$ cat config.mk
export PLATFORM = ihp-sg13g2
export DESIGN_NAME = microtile_pattern_sequencer
export DESIGN_NICKNAME = d
export VERILOG_FILES = /design/src/rtl/microtile_pkg.sv /design/src/rtl/microtile_pattern_bank.sv /design/src/rtl/microtile_pattern_sequencer.sv
export SDC_FILE = /design/constraint.sdc
export NUM_CORES = 1
export LEC_CHECK = 0
export BUFFER_PORTS_ARGS = -buffer_cell sg13g2_buf_2
export CAP_MARGIN = 20
export CORE_MARGIN = 18
export CORE_UTILIZATION = 50
export DETAILED_ROUTE_END_ITERATION = 6
export PLACE_DENSITY_LB_ADDON = 0.05
export SLEW_MARGIN = 30
export SYNTH_ARGS = -nofsm -noshare
export SYNTH_HDL_FRONTEND = slang
export SYNTH_SLANG_ARGS = --single-unit
$ cat constraint.sdc
create_clock -name clk -period 5.8 [get_ports clk]
set_clock_uncertainty 0.2 [all_clocks]
set_input_delay 0.87 -clock clk [delete_from_list [all_inputs] [get_ports clk]]
set_output_delay 0.87 -clock clk [all_outputs]
set_load 0.02 [all_outputs]
$ cat src/rtl/microtile_pkg.sv
// rtl/microtile_pkg.sv - shared constants, state type and helpers for the microtile sequencer
// Purpose: tile geometry constants (config chain length, ring phases), the
//          sequencer state encoding, and small elaboration/runtime helpers.
// Ports:   none (package).
package microtile_pkg;

  localparam int CFG_BITS = 20;
  localparam int PHASES   = 5;

  typedef enum logic [1:0] {
    IDLE = 2'd0,
    LOAD = 2'd1,
    RUN  = 2'd2
  } seq_state_t;

  function automatic int clog2(input int value);
    int r;
    int v;
    r = 0;
    v = value - 1;
    while (v > 0) begin
      r++;
      v = v >> 1;
    end
    return r;
  endfunction

  // Out-of-range entry counts are folded into 1..depth so the round-robin
  // index never walks off the end of the bank.
  function automatic int clamp_num_pat(input int num, input int depth);
    if (num < 1) return 1;
    if (num > depth) return depth;
    return num;
  endfunction

endpackage

$ cat src/rtl/microtile_pattern_bank.sv
// rtl/microtile_pattern_bank.sv - DEPTH x 20 pattern register array
// Purpose: holds host-written pin patterns; contents are undefined until written.
// Ports:   clk      - clock
//          wr_en    - write strobe (host valid && ready)
//          wr_addr  - entry to write
//          wr_data  - pattern word
//          rd_addr  - asynchronous read address
//          rd_data  - pattern word at rd_addr
module microtile_pattern_bank
  import microtile_pkg::*;
#(
  parameter int DEPTH = 4,
  localparam int AW = clog2(DEPTH)
) (
  input  logic                clk,
  input  logic                wr_en,
  input  logic [AW-1:0]       wr_addr,
  input  logic [CFG_BITS-1:0] wr_data,
  input  logic [AW-1:0]       rd_addr,
  output logic [CFG_BITS-1:0] rd_data
);

  logic [CFG_BITS-1:0] mem_q [DEPTH];

  // No reset: the bank is plain storage and software always writes before use.
  always_ff @(posedge clk) begin
    if (wr_en) begin
      mem_q[wr_addr] <= wr_data;
    end
  end

  assign rd_data = mem_q[rd_addr];

endmodule

$ cat src/rtl/microtile_pattern_sequencer.sv
// rtl/microtile_pattern_sequencer.sv - loads and plays bank patterns on the pin-scan microtile
// Purpose: serially loads a 20-bit pattern into the tile chain (run low), then
//          runs the 5-phase ring (run high) for dwell revolutions, round-robin
//          over num_pat bank entries.
// Ports:   clk, rst_n           - clock, synchronous active-low reset
//          enable               - start/continue sequencing
//          wr_valid/ready/addr/data - host bank write port
//          num_pat, dwell       - entries to cycle, revolutions per pattern
//          cfg_sdata, cfg_run   - tile serial data and run line
//          pat_idx, loading     - current entry, high during LOAD
module microtile_pattern_sequencer
  import microtile_pkg::*;
#(
  parameter int DEPTH   = 4,
  parameter int DWELL_W = 8,
  localparam int AW  = clog2(DEPTH),
  localparam int AW1 = AW + 1
) (
  input  logic                clk,
  input  logic                rst_n,
  input  logic                enable,
  input  logic                wr_valid,
  output logic                wr_ready,
  input  logic [AW-1:0]       wr_addr,
  input  logic [CFG_BITS-1:0] wr_data,
  input  logic [AW:0]         num_pat,
  input  logic [DWELL_W-1:0]  dwell,
  output logic                cfg_sdata,
  output logic                cfg_run,
  output logic [AW-1:0]       pat_idx,
  output logic                loading
);

  seq_state_t          state_q, state_d;
  logic [4:0]          bit_cnt_q, bit_cnt_d;
  logic [2:0]          phase_q, phase_d;
  logic [DWELL_W-1:0]  revs_q, revs_d;
  logic [CFG_BITS-1:0] shreg_q, shreg_d;
  logic [AW-1:0]       pat_idx_q, pat_idx_d;

  logic                start;
  logic                rev_end;
  logic                advance;
  logic [AW:0]         n_eff;
  logic [AW:0]         idx_inc;
  logic [AW-1:0]       idx_next;
  logic [CFG_BITS-1:0] rd_data;

  assign wr_ready = 1'b1;

  // The bank is read at the index being entered, so the word latched on the
  // LOAD-entry edge belongs to the new entry. A write on that same edge lands
  // after the read, so the old word is what gets shifted.
  microtile_pattern_bank #(.DEPTH(DEPTH)) u_bank (
    .clk     (clk),
    .wr_en   (wr_valid & wr_ready),
    .wr_addr (wr_addr),
    .wr_data (wr_data),
    .rd_addr (pat_idx_d),
    .rd_data (rd_data)
  );

  // Index selection lives apart from the FSM body so the bank read address
  // does not feed back into the block that consumes rd_data.
  always_comb begin
    start    = (state_q == IDLE) && enable;
    rev_end  = (state_q == RUN) && (phase_q == 3'(PHASES - 1));
    advance  = rev_end && enable && (dwell != '0) &&
               ((revs_q + DWELL_W'(1)) == dwell);
    n_eff    = AW1'(clamp_num_pat(int'(num_pat), DEPTH));
    idx_inc  = {1'b0, pat_idx_q} + AW1'(1);
    idx_next = (idx_inc >= n_eff) ? '0 : idx_inc[AW-1:0];
    pat_idx_d = pat_idx_q;
    if (start) begin
      pat_idx_d = '0;
    end else if (advance) begin
      pat_idx_d = idx_next;
    end
  end

  always_comb begin
    state_d   = state_q;
    bit_cnt_d = bit_cnt_q;
    phase_d   = phase_q;
    revs_d    = revs_q;
    shreg_d   = shreg_q;
    unique case (state_q)
      IDLE: begin
        if (start) begin
          state_d   = LOAD;
          bit_cnt_d = '0;
          shreg_d   = rd_data;
        end
      end
      LOAD: begin
        shreg_d   = {shreg_q[CFG_BITS-2:0], 1'b0};
        bit_cnt_d = bit_cnt_q + 5'd1;
        if (bit_cnt_q == 5'(CFG_BITS - 1)) begin
          // The load always completes; enable only chooses where to go after.
          state_d = enable ? RUN : IDLE;
          phase_d = '0;
          revs_d  = '0;
        end
      end
      RUN: begin
        if (rev_end) begin
          phase_d = '0;
          if (!enable) begin
            state_d = IDLE;
          end else if (advance) begin
            state_d   = LOAD;
            bit_cnt_d = '0;
            shreg_d   = rd_data;
            revs_d    = '0;
          end else begin
            revs_d = revs_q + DWELL_W'(1);
          end
        end else begin
          phase_d = phase_q + 3'd1;
        end
      end
      default: begin
        state_d = IDLE;
      end
    endcase
  end

  always_ff @(posedge clk) begin
    if (!rst_n) begin
      state_q   <= IDLE;
      bit_cnt_q <= '0;
      phase_q   <= '0;
      revs_q    <= '0;
      shreg_q   <= '0;
      pat_idx_q <= '0;
    end else begin
      state_q   <= state_d;
      bit_cnt_q <= bit_cnt_d;
      phase_q   <= phase_d;
      revs_q    <= revs_d;
      shreg_q   <= shreg_d;
      pat_idx_q <= pat_idx_d;
    end
  end

  // Outputs decode straight from registered state, so reset clears them on
  // the same edge and the chain sees zeros whenever it is not loading.
  assign cfg_run   = (state_q == RUN);
  assign loading   = (state_q == LOAD);
  assign cfg_sdata = (state_q == LOAD) ? shreg_q[CFG_BITS-1] : 1'b0;
  assign pat_idx   = pat_idx_q;

endmodule

$ cat ihp-sg13g2_excerpts/config.mk
# From ihp-sg13g2/config.mk (excerpt)
# The design's config.mk overrides what is set with ?=.
export DONT_USE_CELLS += \
sg13g2_lgcp_1 \
sg13g2_sighold \
sg13g2_slgcp_1 \
sg13g2_dfrbp_2
export IO_PLACER_V ?= Metal2
export IO_PLACER_H ?= Metal3
export CORE_MARGIN ?= 17.5
export PLACE_DENSITY ?= 0.65
export MIN_ROUTING_LAYER    ?= Metal2
export MAX_ROUTING_LAYER    ?= Metal5
$ cat ihp-sg13g2_excerpts/tech.lef
# From ihp-sg13g2/lef/sg13g2_tech.lef (excerpt)
LAYER Metal1
  TYPE ROUTING ;
  DIRECTION HORIZONTAL ;
  PITCH 0.42 ;
  WIDTH 0.16 ;
END Metal1
LAYER Metal2
  TYPE ROUTING ;
  DIRECTION VERTICAL ;
  PITCH 0.48 ;
  WIDTH 0.20 ;
END Metal2
LAYER Metal3
  TYPE ROUTING ;
  DIRECTION HORIZONTAL ;
  PITCH 0.42 ;
  WIDTH 0.20 ;
END Metal3
LAYER Metal4
  TYPE ROUTING ;
  DIRECTION VERTICAL ;
  PITCH 0.48 ;
  WIDTH 0.20 ;
END Metal4
LAYER Metal5
  TYPE ROUTING ;
  DIRECTION HORIZONTAL ;
  PITCH 0.42 ;
  WIDTH 0.20 ;
END Metal5
# From ihp-sg13g2/lef/sg13g2_stdcell.lef (excerpt)
SITE CoreSite
  CLASS CORE ;
  SIZE 0.48 BY 3.78 ;
END CoreSite
$ cat ihp-sg13g2_excerpts/setRC.tcl
# From ihp-sg13g2/setRC.tcl (excerpt)
# kohm/um and pF/um, for estimates until the routed wires are extracted.
set_layer_rc -layer Metal2 -resistance 2.53519E-03 -capacitance 1.69121E-04
set_layer_rc -layer Metal3 -resistance 1.54329E-03 -capacitance 1.82832E-04
set_layer_rc -layer Metal4 -resistance 6.31424E-04 -capacitance 1.66454E-04
set_layer_rc -layer Metal5 -resistance 6.84051E-04 -capacitance 8.57431E-05
set_wire_rc -signal -resistance 2.07259E-03 -capacitance 1.73072E-04
set_wire_rc -clock -resistance 2.48603E-03 -capacitance 1.44812E-04
$ cat ihp-sg13g2_excerpts/cells.lib
/* Parts of the Liberty data used for synthesis and timing (excerpt, values as in the source). It
   holds, for a selection of cell families, the type with the most instances after synthesis. It
   also covers part of the worst setup path after synthesis. Some of that path's arcs have their
   delay table, with only the index points near the path's slews and loads. Where several tables fit
   an arc's edges, the slowest sets its delay; tables that set no delay on this path are left out.
   Everything else is left out. */
/* ihp-sg13g2/lib/sg13g2_stdcell_typ_1p20V_25C.lib */
library (sg13g2_stdcell_typ_1p20V_25C) {
  delay_model : table_lookup;
  capacitive_load_unit (1,pf);
  leakage_power_unit : "1pW";
  time_unit : "1ns";
  voltage_unit : "1V";
  nom_temperature : 25;
  nom_voltage : 1.2;
  operating_conditions (sg13g2_stdcell_typ_1p20V_25C) {
    process : 1;
    temperature : 25;
    voltage : 1.2;
  }
  lu_table_template (TIMING_DELAY_7x7ds1) {
    variable_1 : input_net_transition;
    variable_2 : total_output_net_capacitance;
  }
  cell (sg13g2_a21oi_1) {
    area : 9.072;
    pin (Y) {
      direction : "output";
      function : "!((A1*A2)+B1)";
      timing () {
        related_pin : "A2";
        timing_sense : negative_unate;
        timing_type : combinational;
        cell_rise (TIMING_DELAY_7x7ds1) {
          index_1 ("0.0186, 0.0966, 0.174");
          index_2 ("0.001, 0.0234");
          values ( \
            "0.0549455, 0.186451", \
            "0.0831245, 0.219637", \
            "0.100136, 0.247476" \
          );
        }
      }
    }
    pin (A1) {
      direction : "input";
      capacitance : 0.00301392;
    }
    pin (A2) {
      direction : "input";
      capacitance : 0.00304949;
    }
    pin (B1) {
      direction : "input";
      capacitance : 0.00287829;
    }
  }
  cell (sg13g2_buf_4) {
    area : 14.5152;
    pin (X) {
      direction : "output";
      function : "A";
      timing () {
        related_pin : "A";
        timing_sense : positive_unate;
        timing_type : combinational;
        cell_rise (TIMING_DELAY_7x7ds1) {
          index_1 ("0.0186, 0.0966");
          index_2 ("0.001, 0.0936");
          values ( \
            "0.0708627, 0.146472", \
            "0.112562, 0.189354" \
          );
        }
      }
    }
    pin (A) {
      direction : "input";
      capacitance : 0.00370215;
    }
  }
  cell (sg13g2_buf_8) {
    area : 23.5872;
    pin (X) {
      direction : "output";
      function : "A";
      timing () {
        related_pin : "A";
        timing_sense : positive_unate;
        timing_type : combinational;
        cell_rise (TIMING_DELAY_7x7ds1) {
          index_1 ("0.0186, 0.0966, 0.174");
          index_2 ("0.001, 0.1872");
          values ( \
            "0.0558704, 0.128711", \
            "0.0936785, 0.167695", \
            "0.118276, 0.194256" \
          );
        }
      }
    }
    pin (A) {
      direction : "input";
      capacitance : 0.00856578;
    }
  }
  cell (sg13g2_dfrbpq_1) {
    area : 48.9888;
    cell_leakage_power : 510.516;
    pin (Q) {
      direction : "output";
      function : "IQ";
    }
    pin (CLK) {
      direction : "input";
      capacitance : 0.00276968;
    }
    pin (D) {
      direction : "input";
      capacitance : 0.00141962;
    }
    pin (RESET_B) {
      direction : "input";
      capacitance : 0.00508666;
    }
    ff (IQ,IQN) {
      clear : "RESET_B'";
      clocked_on : "CLK";
      next_state : "D";
    }
  }
  cell (sg13g2_mux2_1) {
    area : 18.144;
    cell_leakage_power : 246.339;
    pin (X) {
      direction : "output";
      function : "(!S*A0)+(S*A1)";
      timing () {
        related_pin : "S";
        timing_sense : negative_unate;
        timing_type : combinational;
        when : "(A0 * !A1)";
        cell_fall (TIMING_DELAY_7x7ds1) {
          index_1 ("0.0186, 0.0966");
          index_2 ("0.001, 0.0234, 0.039");
          values ( \
            "0.138607, 0.204684, 0.240811", \
            "0.171992, 0.237997, 0.274246" \
          );
        }
      }
    }
    pin (A0) {
      direction : "input";
      capacitance : 0.00278055;
    }
    pin (A1) {
      direction : "input";
      capacitance : 0.00288461;
    }
    pin (S) {
      direction : "input";
      capacitance : 0.00505031;
    }
  }
  cell (sg13g2_nand2_1) {
    area : 7.2576;
    cell_leakage_power : 81.2456;
    pin (Y) {
      direction : "output";
      function : "!(A*B)";
    }
    pin (A) {
      direction : "input";
      capacitance : 0.00288593;
    }
    pin (B) {
      direction : "input";
      capacitance : 0.00297812;
    }
  }
  cell (sg13g2_nand3_1) {
    area : 9.072;
    pin (Y) {
      direction : "output";
      function : "!(A*B*C)";
      timing () {
        related_pin : "B";
        timing_sense : negative_unate;
        timing_type : combinational;
        cell_fall (TIMING_DELAY_7x7ds1) {
          index_1 ("0.0186, 0.0966, 0.174");
          index_2 ("0.001, 0.0234, 0.039");
          values ( \
            "0.0533148, 0.188643, 0.281644", \
            "0.0793009, 0.223065, 0.316535", \
            "0.0964369, 0.254611, 0.349713" \
          );
        }
      }
    }
    pin (A) {
      direction : "input";
      capacitance : 0.00287977;
    }
    pin (B) {
      direction : "input";
      capacitance : 0.00300949;
    }
    pin (C) {
      direction : "input";
      capacitance : 0.00297917;
    }
  }
  cell (sg13g2_nand3b_1) {
    area : 12.7008;
    pin (Y) {
      direction : "output";
      function : "!(!A_N*B*C)";
      timing () {
        related_pin : "B";
        timing_sense : negative_unate;
        timing_type : combinational;
        cell_fall (TIMING_DELAY_7x7ds1) {
          index_1 ("0.0186, 0.0966, 0.174");
          index_2 ("0.001, 0.0234");
          values ( \
            "0.0562315, 0.19242", \
            "0.0810279, 0.225939", \
            "0.0980159, 0.25704" \
          );
        }
      }
    }
    pin (A_N) {
      direction : "input";
      capacitance : 0.00222256;
    }
    pin (B) {
      direction : "input";
      capacitance : 0.00297309;
    }
    pin (C) {
      direction : "input";
      capacitance : 0.00298984;
    }
  }
  cell (sg13g2_o21ai_1) {
    area : 9.072;
    cell_leakage_power : 126.64;
    pin (Y) {
      direction : "output";
      function : "!((A1+A2)*B1)";
    }
    pin (A1) {
      direction : "input";
      capacitance : 0.00337155;
    }
    pin (A2) {
      direction : "input";
      capacitance : 0.0033406;
    }
    pin (B1) {
      direction : "input";
      capacitance : 0.00320963;
    }
  }
  cell (sg13g2_xor2_1) {
    area : 14.5152;
    pin (X) {
      direction : "output";
      function : "(A^B)";
      timing () {
        related_pin : "B";
        timing_sense : positive_unate;
        timing_type : combinational;
        when : "!A";
        cell_rise (TIMING_DELAY_7x7ds1) {
          index_1 ("0.0186, 0.0966");
          index_2 ("0.001, 0.0234, 0.039");
          values ( \
            "0.0748588, 0.203347, 0.292217", \
            "0.106176, 0.236836, 0.326459" \
          );
        }
      }
    }
    pin (A) {
      direction : "input";
      capacitance : 0.00574527;
    }
    pin (B) {
      direction : "input";
      capacitance : 0.00513561;
    }
  }
}
# Yosys cells after proc, flatten, opt, wreduce, memory -nomap -nowiden
# Memories as Yosys holds them, arrays and structs flattened.
# Index checks and enable logic that the tools add are counted.
totals:
  n_memories: 1
  elab_cells: 76
  mem_bits_rw: 80
  register_bits: 40
  out_inout_bits: 6
  inputBits: 37
mem_list:
  columns: ["name", "depth", "width", "rd", "rd_clocked_by_memory_dff", "wr", "line", "source"]
  rows:
  - ["u_bank.mem_q", 4, 20, 1, 0, 1, "microtile_pattern_bank.sv:23", "logic [CFG_BITS-1:0] mem_q [DEPTH];"]
op_classes:
  reduce_logical: 13
  magnitude_cmp: 3
  n_eq_ne: 11
  mux: 38
  n_addsub: 4
ops:
  columns: ["operator", "count"]
  rows:
  - ["$mux W20", 4]
  - ["$pmux W20 S3", 1]
  - ["$mux W8", 4]
  - ["$mux W5", 4]
  - ["$mux W2", 9]
  - ["$pmux W8 S2", 1]
  - ["$mux W3", 5]
  - ["$pmux W5 S3", 1]
  - ["$add A8 B1 Y8 const B", 1]
  - ["$eq A8 B8 Y1", 1]
  - ["$reduce_and A4 Y1", 2]
  - ["$reduce_bool A8 Y1", 1]
  - ["$mux W1", 7]
  - ["$ne A2 B1 Y1 const B", 3]
  - ["$pmux W2 S3", 1]
  - ["$pmux W3 S2", 1]
  - ["$add A5 B1 Y5 const B", 1]
  - ["$eq A5 B5 Y1 const B", 1]
  - ["$logic_and A1 B1 Y1", 5]
  - ["$reduce_and A5 Y1", 1]
  - ["$ne A2 B2 Y1 const B", 2]
  - ["$add A2 B1 Y3 const B", 1]
  - ["$add A3 B1 Y3 const B", 1]
  - ["$eq A3 B3 Y1 const B", 1]
  - ["other kinds (10)", 10]

# Longest topological paths before layout
# An unclocked memory read counts as a cell.
logic_depth:
  word_depth: 14
  mapped_depth: 14
  ltp_nobuf: 9

# Cells and area by module
# Synthesis repeated with hierarchy kept, for this count alone.
unflattened:
  hier_cells: 510
  area_unflattened_um2: 11129.3
by_module_without_submodules:
  columns: ["module", "n_inst", "seq_area_each_um2", "cells_each", "area_each_um2"]
  rows:
  - ["microtile_pattern_bank", 1, 3919.1, 200, 6423.0]
  - ["microtile_pattern_sequencer", 1, 1959.6, 310, 4706.4]

# Least setup slack after synthesis
# Ideal clock, no wire load.
synth_path:
  path_kind: "input to register"
  from: "input dwell[7]"
  to: "register shreg_q[10]"
  t_required_ns: 5.462
  setup_ns: 0.138
  stages: 11
  slack_ns: 3.334
  path_buffers: 3
  arrival_ns: 2.128
  cell_sequence: "xor2_1 -> nand3b_1 -> mux2_1 -> a22oi_1 -> buf_4 -> nand3_1 -> a21oi_1 -> buf_4 -> buf_8 -> mux2_1 -> a221oi_1"
synth_between:
  elab_chain_cells: 10
  elab_cells_between_ends: 14
  cone_classes: "eq/ne (2); mux (7); reduce/logical (4); memory (1)"
synth_lines:
  columns: ["item", "line", "source"]
  rows:
  - ["start, declared", "microtile_pattern_sequencer.sv:27", "input logic [DWELL_W-1:0] dwell,"]
  - ["$reduce_bool A8 Y1", "microtile_pattern_sequencer.sv:68", "advance = rev_end && enable && (dwell != '0) &&"]
  - ["$logic_and A1 B1 Y1", "microtile_pattern_sequencer.sv:68", null]
  - ["$logic_and A1 B1 Y1 *", "microtile_pattern_sequencer.sv:68", null]
  - ["$mux W2", "microtile_pattern_sequencer.sv:76", "end else if (advance) begin"]
  - ["$mux W2", "microtile_pattern_sequencer.sv:74", "if (start) begin"]
  - ["$mem_v2 Z4 W20", null, null]
  - ["$mux W20", "microtile_pattern_sequencer.sv:110", "end else if (advance) begin"]
  - ["$mux W20", "microtile_pattern_sequencer.sv:108", "if (!enable) begin"]
  - ["$mux W20", "microtile_pattern_sequencer.sv:106", "if (rev_end) begin"]
  - ["$pmux W20 S3", "microtile_pattern_sequencer.sv:87", "unique case (state_q)"]
  - ["end signal, assigned", "microtile_pattern_sequencer.sv:141", "shreg_q <= shreg_d;"]
  - ["end, declared", "microtile_pattern_sequencer.sv:38", "logic [CFG_BITS-1:0] shreg_q, shreg_d;"]
# Mark *: on every way between the ends. The rest lies on a longest branch, timed or not. The select of a mux whose other input is x is not followed.
# A chain may end at the register's enable or synchronous reset.

# Worst setup path in the final report
layout_path:
  from: "input dwell[4]"
  to: "register shreg_q[12]"
# Same word-level chain as after synthesis.

# Use of the excerpt's cells after synthesis
synth_cells_by_type:
  columns: ["cell_type", "count", "total_area_um2"]
  rows:
  - ["dfrbpq_1", 120, 5878.7]
  - ["mux2_1", 63, 1143.1]
  - ["o21ai_1", 57, 517.1]
  - ["nand2_1", 54, 391.9]
  - ["a21oi_1", 23, 208.7]
  - ["buf_8", 10, 235.9]
  - ["nand3_1", 10, 90.7]
  - ["buf_4", 8, 116.1]
  - ["nand3b_1", 4, 50.8]
  - ["xor2_1", 3, 43.5]
  - ["other types (24)", 263, 2546.2]
  - ["total", 615, 11222.7]

# Worst setup path after synthesis, arc by arc
# Ideal clock, no wire load.
synth_launch:
  path_kind: "input to register"
  port_arrival_ns: 0.8700
synth_path_arcs:
  columns: ["cell_type", "pins", "edges", "input_transition_ns", "load_pF", "cell_delay_ns", "t_out_ns"]
  rows:
  - ["xor2_1", "B->X", "rise->rise", 0.0000, 0.0085, 0.1104, 0.9804]
  - ["nand3b_1", "B->Y", "rise->fall", 0.0999, 0.0028, 0.0937, 1.0741]
  - ["mux2_1", "A1->X", "fall->fall", 0.0595, 0.0030, 0.1202, 1.1943]
  - ["a22oi_1", "B2->Y", "fall->rise", 0.0360, 0.0039, 0.0722, 1.2665]
  - ["buf_4", "A->X", "rise->rise", 0.0777, 0.0232, 0.1208, 1.3873]
  - ["nand3_1", "B->Y", "rise->fall", 0.0423, 0.0121, 0.1297, 1.5170]
  - ["a21oi_1", "A2->Y", "fall->rise", 0.1378, 0.0039, 0.1104, 1.6274]
  - ["buf_4", "A->X", "rise->rise", 0.0700, 0.0546, 0.1425, 1.7699]
  - ["buf_8", "A->X", "rise->rise", 0.0711, 0.0488, 0.1002, 1.8701]
  - ["mux2_1", "S->X", "rise->fall", 0.0395, 0.0029, 0.1533, 2.0234]
  - ["a221oi_1", "B1->Y", "fall->rise", 0.0352, 0.0014, 0.1048, 2.1282]
synth_capture:
  arrival_ns: 2.1282
  t_required_ns: 5.4620
  slack_ns: 3.3338

==> metrics.cfg <==
[global_routing]
grt_use_total=0.0794
antenna_found_initial=0
grt_pass1_vias=5150
grt_pass1_wl_mm=31.8
overflow=0
grt_max_degree=17

[sta]
period_share=0.521
hold_violations=0
drv_fanout=1
fin_crit_ns=3.02
finalMaxSlewViolations=0
fmax_mhz=331
setup_violations=0
whs_ns=0.0979
tns_ns=0
tightest_slew_ns=0.623
maxSlewHeadroom=0.752
rsz0062_at_grt=false

[synthesis]
ys_warn_count=1
synth_top_area_share=0.524
syn_inst=615
synth_comb_area_leader=compound AO/OA/AOI/OAI gates
ys_types=34
synthFlopType=dfrbpq_1
syn_area_um2=11200
synth-seq-cells=120
synth_compound_area_frac=0.160
yosys.area_share.simple=0.127
ys_seq_area_frac=0.524
synth_top_area_cell=dfrbpq_1
synthXorXnorAreaFrac=0.00776
synth.avg_cell_area_um2=18.3
synth_mux_area_frac=0.102
synthTopCellsByArea=dfrbpq_1 52%, mux2_1 10%, a221oi_1 5.3%, o21ai_1 4.6%, nand2_1 3.5%

[setup_path]
cp-end-kind=flop
crit_end=shreg_q[12]
cp.required_ns=5.82
crit_type=in -> reg
cp-start-kind=input pin
crit_start=dwell[4]
r2r-end=shreg_q[12]
worstPathMaxFanout=8
reg2reg_from=revs_q[1]
reg2reg_slack_ns=2.87
cp_data_arrival_time_ns=3.04
reg2reg_depth=10

[cells_and_area]
layout-drive-gt1-share=0.115
area_growth_pct=22.2
layout.nets=860
num_antenna_cells=0
instances_no_fill=829

[placed_design]
dp_hpwl_mm=14.4
gp_congestion=0.480
dpl.cell_count=772
portBuffers=41

[cts]
cts_buffers=49
cts_tree=done
cts-root-buf=buf_8
cts_sinks=120
cts_hold_buf=0
postCtsResizedCells=0
postCtsSetupBuffers=0
cts_max_level=5
clk_latency_ns=0.37
clkTransAtPathRegs_ns=0.02
cts.path.max_buffers=3

[routing]
vias=4864
routed_wl_mm=19.4
routed_via_density=5.87
detail_route.iter0.violations=220
drtPass1Iterations=4
ant_nets=0
drc=0
wire_per_inst_um=23.4

[power_and_ir_drop]
p_leak_nw=608
p_per_area_nw_per_um2=211
peakVddDrop_v=0.00460

[hold_path]
hp-start=u_bank.mem_q[0][5]
hold_class=reg -> reg

[die]
die-width_um=186
pin_count=43
coreArea_um2=22000
die_area_um2=34500
start_util=0.510
die_h_um=186
rows=39
tap_cells=0

[run_status]
violations=max-fanout violations
outcome=complete, but fails checks

[job]
max_cap_violations=0

[per-stage QoR]
step | total power, W | instance area [µm²] | setup WS, ns | util
after global placement | 0.00174 | 12200 | 2.50 | 0.553
after floorplan | 0.00168 | 12100 | 3.33 | -
after global routing | 0.00301 | 13700 | 2.51 | 0.623
final | 0.00290 | 13700 | 2.78 | 0.623
after detailed placement | 0.00175 | 12200 | 2.42 | 0.553
after CTS | 0.00290 | 13700 | 2.76 | 0.623
[flip-flops by register name, summed over array words and instances (netlist names)]
| register | count |
|---|---|
| revs_q | 8 |
| u_bank.mem_q | 80 |
| state_q | 2 |
| pat_idx | 2 |
| phase_q | 3 |
| shreg_q | 20 |
| bit_cnt_q | 5 |
[worst min path at each step]
stage | slack [ns] | depth (start not counted) | end
after floorplan | 0.08 | 2 | u_bank.mem_q[0][10]
after global placement | 0.09 | 2 | u_bank.mem_q[0][1]
after detailed placement | 0.1 | 2 | u_bank.mem_q[1][2]
after CTS | 0.10 | 2 | u_bank.mem_q[0][1]
after global routing | 0.11 | 2 | u_bank.mem_q[0][1]
final | 0.1 | 2 | u_bank.mem_q[0][5]
[critical path, cell delays in order]
cell and delay (ns):
buf_2 0.07, xnor2_1 0.11, and4_1 0.19, a221oi_1 0.06
nor3_2 0.24, buf_1 0.21, nand3_1 0.20, a21oi_1 0.36
buf_1 0.34, mux2_1 0.25, a221oi_1 0.14
[cells in the mapped netlist, types with 2 or more instances]
cell,instances
a21o_1,10
a21oi_1,23
a221oi_1,41
a22oi_1,31
and2_1,6
and3_1,2
and4_1,3
buf_1,21
buf_2,5
buf_4,8
buf_8,10
dfrbpq_1,120
inv_1,53
mux2_1,63
nand2_1,54
nand2b_1,4
nand3_1,10
nand3b_1,4
nand4_1,4
nor2_1,25
nor2_2,2
nor2b_1,31
nor3_1,9
nor4_1,4
o21ai_1,57
or2_1,3
xnor2_1,3
xor2_1,3
[cell type report]
class / count / area (µm²)
fill: 1113 / 8290
clock inverter: 8 / 43.5
clock buffer: 49 / 1500
timing repair buffer: 82 / 670
multi-input combinational: 396 / 4450
tie: 121 / 878
inverter: 53 / 288
sequential: 120 / 5880
[cell usage in the layout, fill, tap and decap left out, types with 33 or more instances in the layout]
master    Yosys  layout
tiehi         1     121
dfrbpq_1    120     120
mux2_1       63      63
inv_1        53      61
o21ai_1      57      57
nand2_1      54      54
a221oi_1     41      41
buf_2         5      41
buf_1        21      41
buf_8        10      33
[power breakdown]
group          internal, W  switching [W]
registers          0.00131      0.0000521
logic             0.000159       0.000233
clock network     0.000820       0.000323
total              0.00229       0.000608
[per-layer routing]
metal | up-vias | wire, µm | global-route usage | part of all wire
Metal5 | - | 13 | 0 | 0.00067
Metal1 | 2585 | - | - | -
Metal3 | 87 | 8850 | 0.131 | 0.46
Metal2 | 2190 | 10300 | 0.193 | 0.53
Metal4 | 2 | 318 | 0.000261 | 0.016
[cell families (layout without fill, tap and decap cells)]
family | after synthesis | in the layout
multiplexers | 63 | 63
flip-flops | 120 | 120
other | 1 | 121
AO/OA/AOI/OAI | 163 | 163
buffers and inverters | 98 | 192
AND/OR/NAND/NOR | 164 | 164
XOR/XNOR | 6 | 6
Note: power is estimated with default switching activity, not from simulation.
